[src/rtl/tff_bank.sv]
// rtl/tff_bank.sv - bank of independent ring time-register channels (TFF_BANK_SAT_EN: saturating writes)
module tff_bank #(
    parameter int RING_SEGS = 59,
    parameter int NUM_CH    = 4,
    localparam int PW       = ($clog2(RING_SEGS) < 1) ? 1 : $clog2(RING_SEGS)
) (
    input  logic                 clk,
    input  logic                 rstb,
    input  logic [NUM_CH-1:0]    we,
    input  logic [NUM_CH-1:0]    re,
    output logic [NUM_CH-1:0]    out,
    output logic [NUM_CH-1:0]    carry,
    output logic [NUM_CH*PW-1:0] pos
);
    localparam logic [1:0] ST_IDLE = 2'd0;
    localparam logic [1:0] ST_WR   = 2'd1;
    localparam logic [1:0] ST_RD   = 2'd2;
    localparam logic [1:0] ST_DONE = 2'd3;

    localparam logic [PW-1:0] LAST = PW'(RING_SEGS - 1);

    for (genvar c = 0; c < NUM_CH; c++) begin : g_ch
        logic [1:0]    state;
        logic [PW-1:0] pos_r;
        logic [PW-1:0] rd_pos;
        logic [PW-1:0] wr_pos;
        logic          at_top;
        logic          wr_carry;
        logic          out_r;
        logic          carry_r;

        assign at_top = (pos_r == LAST);
        assign rd_pos = at_top ? '0 : pos_r + PW'(1);

`ifdef TFF_BANK_SAT_EN
        // sat_seen limits carry to the first saturating edge of a write burst
        logic sat_seen;

        assign wr_pos   = at_top ? pos_r : pos_r + PW'(1);
        assign wr_carry = at_top & ~sat_seen;

        always_ff @(posedge clk) begin
            if (!rstb || (state == ST_WR && !we[c])) begin
                sat_seen <= 1'b0;
            end else if ((state == ST_IDLE || state == ST_WR) && we[c] && at_top) begin
                sat_seen <= 1'b1;
            end
        end
`else
        assign wr_pos   = rd_pos;
        assign wr_carry = at_top;
`endif

        always_ff @(posedge clk) begin
            if (!rstb) begin
                state   <= ST_IDLE;
                pos_r   <= '0;
                out_r   <= 1'b0;
                carry_r <= 1'b0;
            end else begin
                out_r   <= 1'b0;
                carry_r <= 1'b0;
                case (state)
                    ST_IDLE: begin
                        if (we[c]) begin
                            pos_r   <= wr_pos;
                            carry_r <= wr_carry;
                            state   <= ST_WR;
                        end else if (re[c]) begin
                            // a read started at the top position completes immediately
                            pos_r <= rd_pos;
                            out_r <= at_top;
                            state <= at_top ? ST_DONE : ST_RD;
                        end
                    end
                    ST_WR: begin
                        if (we[c]) begin
                            pos_r   <= wr_pos;
                            carry_r <= wr_carry;
                        end else begin
                            state <= ST_IDLE;
                        end
                    end
                    ST_RD: begin
                        if (re[c]) begin
                            pos_r <= rd_pos;
                            out_r <= at_top;
                            state <= at_top ? ST_DONE : ST_RD;
                        end else begin
                            state <= ST_IDLE;
                        end
                    end
                    default: begin
                        if (!re[c]) begin
                            state <= ST_IDLE;
                        end
                    end
                endcase
            end
        end

        assign out[c]           = out_r;
        assign carry[c]         = carry_r;
        assign pos[c*PW +: PW]  = pos_r;
    end

endmodule

[config.mk]
export PLATFORM = ihp-sg13g2
export DESIGN_NAME = tff_bank
export DESIGN_NICKNAME = d
export VERILOG_FILES = /design/src/rtl/tff_bank.sv
export SDC_FILE = /design/constraint.sdc
export NUM_CORES = 1
export LEC_CHECK = 0
export BUFFER_PORTS_ARGS = -buffer_cell sg13g2_buf_2
export CAP_MARGIN = 25
export CORE_ASPECT_RATIO = 1.25
export CORE_UTILIZATION = 55
export CTS_CLUSTER_DIAMETER = 120
export DETAILED_ROUTE_END_ITERATION = 8
export GPL_TIMING_DRIVEN = 0
export PLACE_DENSITY = 0.8
export SETUP_SLACK_MARGIN = 0.1
export SLEW_MARGIN = 20
export SYNTH_ARGS = -nofsm -noshare
export SYNTH_HDL_FRONTEND = slang
export SYNTH_SLANG_ARGS = --single-unit
[constraint.sdc]
create_clock -name clk -period 1.17 [get_ports clk]
set_input_delay 0.1755 -clock clk [delete_from_list [all_inputs] [get_ports clk]]
set_output_delay 0.1755 -clock clk [all_outputs]
set_load 0.01 [all_outputs]
# Yosys cells after proc, flatten, opt, wreduce, memory -nomap -nowiden
# Cells that the tools add are included.
# Widths: inputs -> output; s select.
totals:
  memories: 0
  output_inout_bits: 32
  register_bits: 40
  ramBits: 0
  rom_bits: 0
  word_cells: 132
  latch_bits: 0
op_classes:
  n_eq_ne: 28
  div_mod_pow: 0
  shift: 0
  n_mul: 0
  n_mux: 60
  n_bitwise: 0
  addsub: 4
  reduce_logical: 24
  magnitude_cmp: 0
ops:
  columns: ["cell", "count"]
  rows:
  - ["$mux 6", 16]
  - ["$pmux 6 s3", 4]
  - ["$mux 2", 20]
  - ["$add 6x1->6 const B", 4]
  - ["$eq 6x6->1 const B", 4]
  - ["$pmux 2 s3", 4]
  - ["$reduce_and 3->1", 8]
  - ["$ne 2x2->1 const B", 8]
  - ["$ne 4x1->1 const B", 4]
  - ["$mux 1", 12]
  - ["$ne 3x3->1 const B", 4]
  - ["$reduce_bool 3->1", 4]
  - ["$eq 2x1->1 const B", 4]
  - ["$eq 2x2->1 const B", 4]
  - ["$logic_not 2->1", 4]
  - ["$pmux 1 s2", 4]
  - ["$reduce_and 2->1", 4]
  - ["$reduce_or 2->1", 4]

# Depth between registers and ports, before layout
# Gate-level depths: netlist of the first run.
logic_depth:
  depth_word: 5
  depth_mapped: 6

# Least setup slack after synthesis of the first run
# Ideal clock, no wire load.
synth_path:
  kind: "register -> register"
  start: "reg g_ch[3].pos_r[1]"
  end: "reg g_ch[3].pos_r[1]"
  stages_incl_launch_ff: 5
  n_path_buf: 0
  setup_time_ps: 126
  path_slack_ps: 230
  synth_period_minus_slack_ps: 940
  t_arrival_ps: 814
  path_cell_list: "dfrbpq_1 -> nor2b_2 -> nand4_1 -> o21ai_1 -> nor2_1"
synth_via:
  elab_chain_len: 5
  word_cells_on_any_way: 7
  classes_between: "add/sub (1); eq/ne (1); mux (5)"
synth_lines:
  columns: ["item", "line", "source"]
  rows:
  - ["start, declared", "24", "logic [PW-1:0] pos_r;"]
  - ["start signal, assigned", "66", "pos_r <= wr_pos;"]
  - ["start signal, assigned", "71", "pos_r <= rd_pos;"]
  - ["start signal, assigned", "78", "pos_r <= wr_pos;"]
  - ["$add 6x1->6 / $eq 6x6->1 (equally long branches)", "33, 32", null]
  - ["$mux 6", "33", "assign rd_pos = at_top ? '0 : pos_r + PW'(1);"]
  - ["$mux 6", "69, 85", null]
  - ["$mux 6", "65", "if (we[c]) begin"]
  - ["$pmux 6 s3 *", "63", "case (state)"]
# Mark *: on every way between the ends. The rest lies on a longest branch, timed or not. The select of a mux whose other input is x is not followed.
# A chain may end at the register's enable or synchronous reset.

# Final worst setup path of the first run
layout_path:
  start: "reg g_ch[0].pos_r[1]"
  end: "reg g_ch[0].pos_r[1]"
layout_via:
  elab_chain_len: 5
  word_cells_on_any_way: 7
  classes_between: "add/sub (1); eq/ne (1); mux (5)"
layout_lines:
  columns: ["item", "line"]
  rows:
  - ["start, declared", "24"]
  - ["start signal, assigned", "66"]
  - ["start signal, assigned", "71"]
  - ["start signal, assigned", "78"]
  - ["$add 6x1->6 / $eq 6x6->1 (equally long branches)", "33, 32"]
  - ["$mux 6", "33"]
  - ["$mux 6", "69, 85"]
  - ["$mux 6", "65"]
  - ["$pmux 6 s3 *", "63"]
# Marked as above.

==> impl_results.md, run 1 <==
- Status: finished, final reports clean
- Vias in the first global route: 1,697
- Antenna Nets Post-Route: 0
- Diode count: 0
- CP Capture Type: register
- Layout area overhead: 23.3%
- Final hold violation count: 0
- Placer Congestion: 0.479
- DP HPWL: 4940 microns
- Max cap viols: 0
- Multi-input logic area: 1530 sq um
- Final Max Slew Viols: 0
- Worst-path fanout max: 7
- DR iter-0 viols: 112
- Vert. Die Dim: 126 microns
- Row count: 23
- Yosys Warn Count: 1
- Area taken by flip-flops and latches: 1960 sq um
- Cells after Synth: 229
- Switching Share: 16.3%
- Max-fanout violation count: 0
- FILL cells: 320
- Initial antenna violation count: 0
- RSZ-0062 raised after global routing: true
- Max_slew headroom: 90.4%
- Clock skew: 4.17 ps
- Worst-skew pair later-pin latency: 220 ps
- Fmax: 992 MHz
- Crit start category: register
- Reg clk slew, reported paths: 40 ps
- WL/cell: 19.5 microns
- Final setup fails: 0
- Initial Util: 58.2%
- Clock power frac: 21.1%
- Reg power frac: 71.6%
- IO Count: 42
- GRT Util Overall: 6.83%
- Share of cells above drive strength 1: 18.1%
- Post-synth cell types: 29
- Clk sinks: 40
- Post-layout min period: 1010 ps
- Vias per Instance: 5.34
- IO Port Bufs: 41
- First-pass GRT wire length: 10,300 microns
- Internal power: 0.00226 W
- Final #Nets: 338
- Clk root buf: buf_4
- Max VDD drop: 8450 uV
- PD cells: 598 nW/um^2
- Layout Utilization: 71.7%
- Cts bufs inserted: 9
- Critical path class: reg2reg
- TritonCTS clock tree: built
- Die W: 108 microns
- Tot Pwr: 0.00270 W
- H-tree depth: 3
- Total grt overflow: 0
- Gate power share: 7.3%
- Drt first pass iters: 4
- DR vias: 1,742
- Critical Path RT: 1280 ps
- Hold WC Path Type: in2reg
- Worst slew pin tran: 240 ps
- Psw: 0.000441 W
- Largest net degree at the start of global routing: 9
- Setup_tns: 0 ps
- Seq/Total Area, Yosys: 53.4%
- DRT Wirelength: 6350 microns
- Final Cycle Share: 86.1%
- Pleak: 130 nW
- Die ar.: 13,600 sq um
- FF+latch count, synth: 40
- Mapped Area: 3670 sq um
- Worst Path Arrival: 1110 ps
- Tap cells: 0
- Clock Tree Buf Depth: 2
- Std-Cell Core Area: 6300 sq um
- DRC viols: 0
- Post-Syn Area per Cell: 16.0 sq um
[flip-flops by register name, summed over array words and instances (netlist names)]
name and flops:
g_ch.carry_r 4, g_ch.out_r 4, g_ch.pos_r 24, g_ch.state 8
[cell usage after synthesis (all sizes together)]
| cell | count | area [sq um] |
|---|---|---|
| dfrbpq | 40 | 1960 |
| nor2 | 34 | 247 |
| a21oi | 17 | 154 |
| nand2 | 16 | 116 |
| buf | 14 | 109 |
| o21ai | 14 | 127 |
| inv | 12 | 65.3 |
| nand3 | 12 | 109 |
| nor2b | 12 | 116 |
| nor3 | 9 | 81.6 |
| and2 | 7 | 63.5 |
| xor2 | 7 | 102 |
| nand4 | 6 | 65.3 |
| nand2b | 5 | 45.4 |
| nor4 | 5 | 65.3 |
| a221oi | 4 | 58.1 |
| and3 | 3 | 38.1 |
| a22oi | 2 | 21.7 |
| and4 | 2 | 29.0 |
| or2 | 2 | 20.0 |
| xnor2 | 2 | 29.0 |
| a21o | 1 | 12.7 |
| nand3b | 1 | 12.7 |
| or3 | 1 | 12.7 |
| tiehi | 1 | 7.26 |
[cells by family after synthesis]
kind of cell,count (synthesis),synth area share [%]
XOR/XNOR,9,3.56
AO/OA/AOI/OAI,38,10.2
other,1,0.198
flip-flops,40,53.4
AND/OR/NAND/NOR,115,27.9
buffers and inverters,26,4.75
[layer usage]
layer / track usage (%) / share of wire, % / vias up / wire length (microns)
Metal1: - / - / 962 / -
Metal2: 19.8 / 58 / 747 / 3680
Metal3: 9.16 / 39 / 33 / 2470
Metal4: 0 / 3.1 / 0 / 199
Metal5: 0 / 0 / - / 0
[repair_timing]
item,4_1_cts,5_1_grt
pin swaps,2,1
gates resized for setup,0,2
endpoints found under the setup margin,5,13
setup buffers,1,3
hold buffers,0,0
[stage by stage]
stage	hold WS, ps	std cells	setup WS (ps)	instance area (sq um)
after floorplan	264	268	230	3950
after global placement	278	309	86.1	4320
after detailed placement	286	313	83.4	4350
after CTS	122	323	113	4490
after global routing	122	326	79.0	4520
final	135	326	162	4520
[area by class of cell]
type,instances,share of cell area (%)
flip-flops and latches,40,43.4
multi-input cells,162,33.8
tie cells,40,6.42
plain buffers,14,2.45
clock buffers,9,2.89
repair buffers,49,9.59
inverters,12,1.45
[cells in the final DEF (no fill, tap or decap), types with 2 or more instances in the layout]
cell type and instances:
nor3_1 9, a221oi_1 4, nor4_1 4, inv_1 12, and4_1 2, nor2_1 34, and3_1 3, xnor2_1 2
dfrbpq_1 40, nand2b_1 5, nand4_1 6, nand3_1 12, and2_1 7, tiehi 40, buf_4 10, o21ai_1 14
nor2b_1 9, nor2b_2 3, a21oi_1 17, nand2_1 16, a22oi_1 2, buf_1 18, xor2_1 7, buf_2 44
[power groups by stage]
| stage | Sequential [W] | Clock [W] | Combinational, W |
|---|---|---|---|
| 4_1_cts | 0.00193 | 0.000590 | 0.000194 |
| 6_report | 0.00193 | 0.000571 | 0.000196 |
| 5_1_grt | 0.00194 | 0.000641 | 0.000223 |
| 3_3_place_gp | 0.00195 | 0 | 0.000182 |
| 2_1_floorplan | 0.00195 | 0 | 0.000119 |
| 3_5_place_dp | 0.00196 | 0 | 0.000192 |
[final timing paths]
path / from / endpoint / slack (ps) / cells after the start
worst min-delay path: re[0] / g_ch[0].state[1] / 140 / 3
worst max register to register: g_ch[0].pos_r[1] / g_ch[0].pos_r[1] / 160 / 5
worst max-delay path: g_ch[0].pos_r[1] / g_ch[0].pos_r[1] / 160 / 5
worst min register to register: g_ch[0].state[0] / g_ch[0].out_r / 290 / 1
[critical path: stages (launching register included)]
cell and delay [ps]:
dfrbpq_1 250, nand4_1 180, nor3_1 220, o21ai_1 100, a21oi_1 90, nor2_1 40
Note: power is estimated with default switching activity, not from simulation.
==> run 2: changes to the inputs <==
- CORE_UTILIZATION: 55 -> 50
- PLACE_DENSITY: 0.8 -> 0.77
- clock period: 1.17 -> 0.9 ns (I/O delays scaled with it)
==> run 2 against run 1 <==
  * Fmax rose by 3.4%
  * Register-to-register slack worse by 240 ps
  * The flow now finishes with violations (setup timing)
  * Count of clock-buffer cells in the layout is 7 higher
  * Power is 39% higher
  * Global-route usage increased by 0.56 points
  * Critical endpoint is now g_ch[2].pos_r[1]
  * Sequential cell count stayed put
  * Clock power rose by 54%
  * Design area is 16% higher
  * Sequential share of layout area decreased by 5.1 points
  * Core utilization up 4.2 points
==> impl_results.md, run 2 (same netlist as run 1, synthesis figures left out) <==
- Status: complete, but fails checks
- Failing checks: setup timing
- Clk root buf: buf_4
- Die W: 112 microns
- Commonest non-fill, non-tap cell in the layout: buf_1
- Vias in the first global route: 1,991
- Area after DPL: 4410 sq um
- Worst-path fanout max: 7
- GRT Util Overall: 7.39%
- Initial antenna violation count: 0
- Max_slew headroom: 90.3%
- Total grt overflow: 0
- Vert. Die Dim: 131 microns
- Final worst slack: -75.0 ps
- Multi-input logic area: 1700 sq um
- Placer Congestion: 0.477
- Largest net degree at the start of global routing: 9
- Biggest regs: g_ch.pos_r x24, g_ch.state x8
- Crit start category: register
- Final Cycle Share: 108%
- H-tree depth: 3
- Drt first pass iters: 4
- Pleak: 141 nW
- Hold WC Path Type: in2reg
- IO Port Bufs: 41
- Non-filler cells, final: 389
- DRT Wirelength: 7640 microns
- Vias per Instance: 5.19
- Final Max Slew Viols: 0
- Critical path class: reg2reg
- Diode count: 0
- First-pass GRT wire length: 12,000 microns
- Worst Path Arrival: 1070 ps
- PD cells: 715 nW/um^2
- Clock Tree Buf Depth: 2
- Layout area overhead: 43.3%
- Std-Cell Core Area: 6920 sq um
- Post-route cell area: 5250 sq um
- Initial Util: 53.0%
- Max-fanout violation count: 0
- Worst slew pin tran: 243 ps
- Clk sinks: 40
- Final hold violation count: 0
- TritonCTS clock tree: built
- CTS Hold Bufs: 0
- Max cap viols: 0
- Cts bufs inserted: 9
- Share of cells above drive strength 1: 33.9%
- CP Capture Type: register
- Most flop-heavy register: g_ch.pos_r
- Clock skew: 4.27 ps
- Final #Nets: 394
- Max reg flops: 24
- DR vias: 2,019
- DR iter-0 viols: 144
- Antenna Nets Post-Route: 0
- Die ar.: 14,600 sq um
- Fmax: 1030 MHz
- Worst-skew pair later-pin latency: 230 ps
- Max VDD drop: 13,500 uV
- Inst Count DP: 313
- Row count: 24
- DRC viols: 0
- WL/cell: 19.6 microns
- Post-layout min period: 975 ps
- Reg clk slew, reported paths: 40 ps
- Tap cells: 0
- Critical Path RT: 1000 ps
- FILL cells: 286
- IO Count: 42
- RSZ-0062 raised after global routing: true
- Final setup fails: 17
- Area taken by flip-flops and latches: 2010 sq um
- Most frequent cells in the layout: buf_1, buf_2, tiehi, nor2_1, dfrbpq_2
- DP HPWL: 4740 microns
==> run 2: cell types whose count changed in the layout (fill, tap and decap cells not counted), sizes merged <==
cell  delta
buf     +63
==> run 2: critical path: stages (launching register included) <==
cell      delay (ps)
dfrbpq_2         190
nand2b_2         120
nor4_2           160
buf_2            150
buf_1             80
o21ai_1           60
nand2_1           40
a21oi_1           50
==> run 2: routing by layer <==
metal / vias to the layer above / routed length (microns) / GRT usage (%)
Metal1: 1083 / - / -
Metal2: 863 / 4370 / 20.5
Metal3: 73 / 2840 / 10.1
Metal4: 0 / 427 / 0.128
Metal5: - / 0 / 0
==> run 2: power breakdown <==
group          internal [W]  switching, W
registers           0.00249     0.0000405
clock network      0.000454      0.000428
logic              0.000151      0.000195
total               0.00309      0.000663
==> run 2: final timing paths <==
path / from / to / slack (ps) / cells after the start
worst max-delay path: g_ch[2].pos_r[2] / g_ch[2].pos_r[1] / -70 / 7
worst max register to register: g_ch[2].pos_r[2] / g_ch[2].pos_r[1] / -70 / 7
worst min-delay path: re[0] / g_ch[0].out_r / 110 / 3
worst min register to register: g_ch[2].state[0] / g_ch[2].out_r / 300 / 1
==> run 2: cell type report <==
class / count / area share, %
buffer: 14 / 2.28
clock buffer: 16 / 3.45
inverter: 12 / 1.31
multi-input combinational: 162 / 32.3
sequential: 40 / 38.3
tie: 40 / 5.52
timing repair buffer: 105 / 16.9
==> run 2: stage by stage <==
step / util, % / setup TNS, ps / worst slack, ps / power, W / hold slack (ps)
global route: 75.9 / -2370 / -158 / 0.00390 / 98.3
global placement: 63.3 / -905 / -137 / 0.00280 / 291
detailed placement: 63.7 / -1040 / -148 / 0.00281 / 296
finish: 75.9 / -660 / -75.0 / 0.00375 / 112
CTS: 72.1 / 0 / 7.40 / 0.00374 / 91.8
floorplan: - / 0 / 11.8 / 0.00271 / 233
==> run 2: what timing repair did <==
action / CTS / global route
resized for setup: 21 / 34
setup buffers: 45 / 15
pin swaps: 27 / 25
setup endpoints to repair: 34 / 42
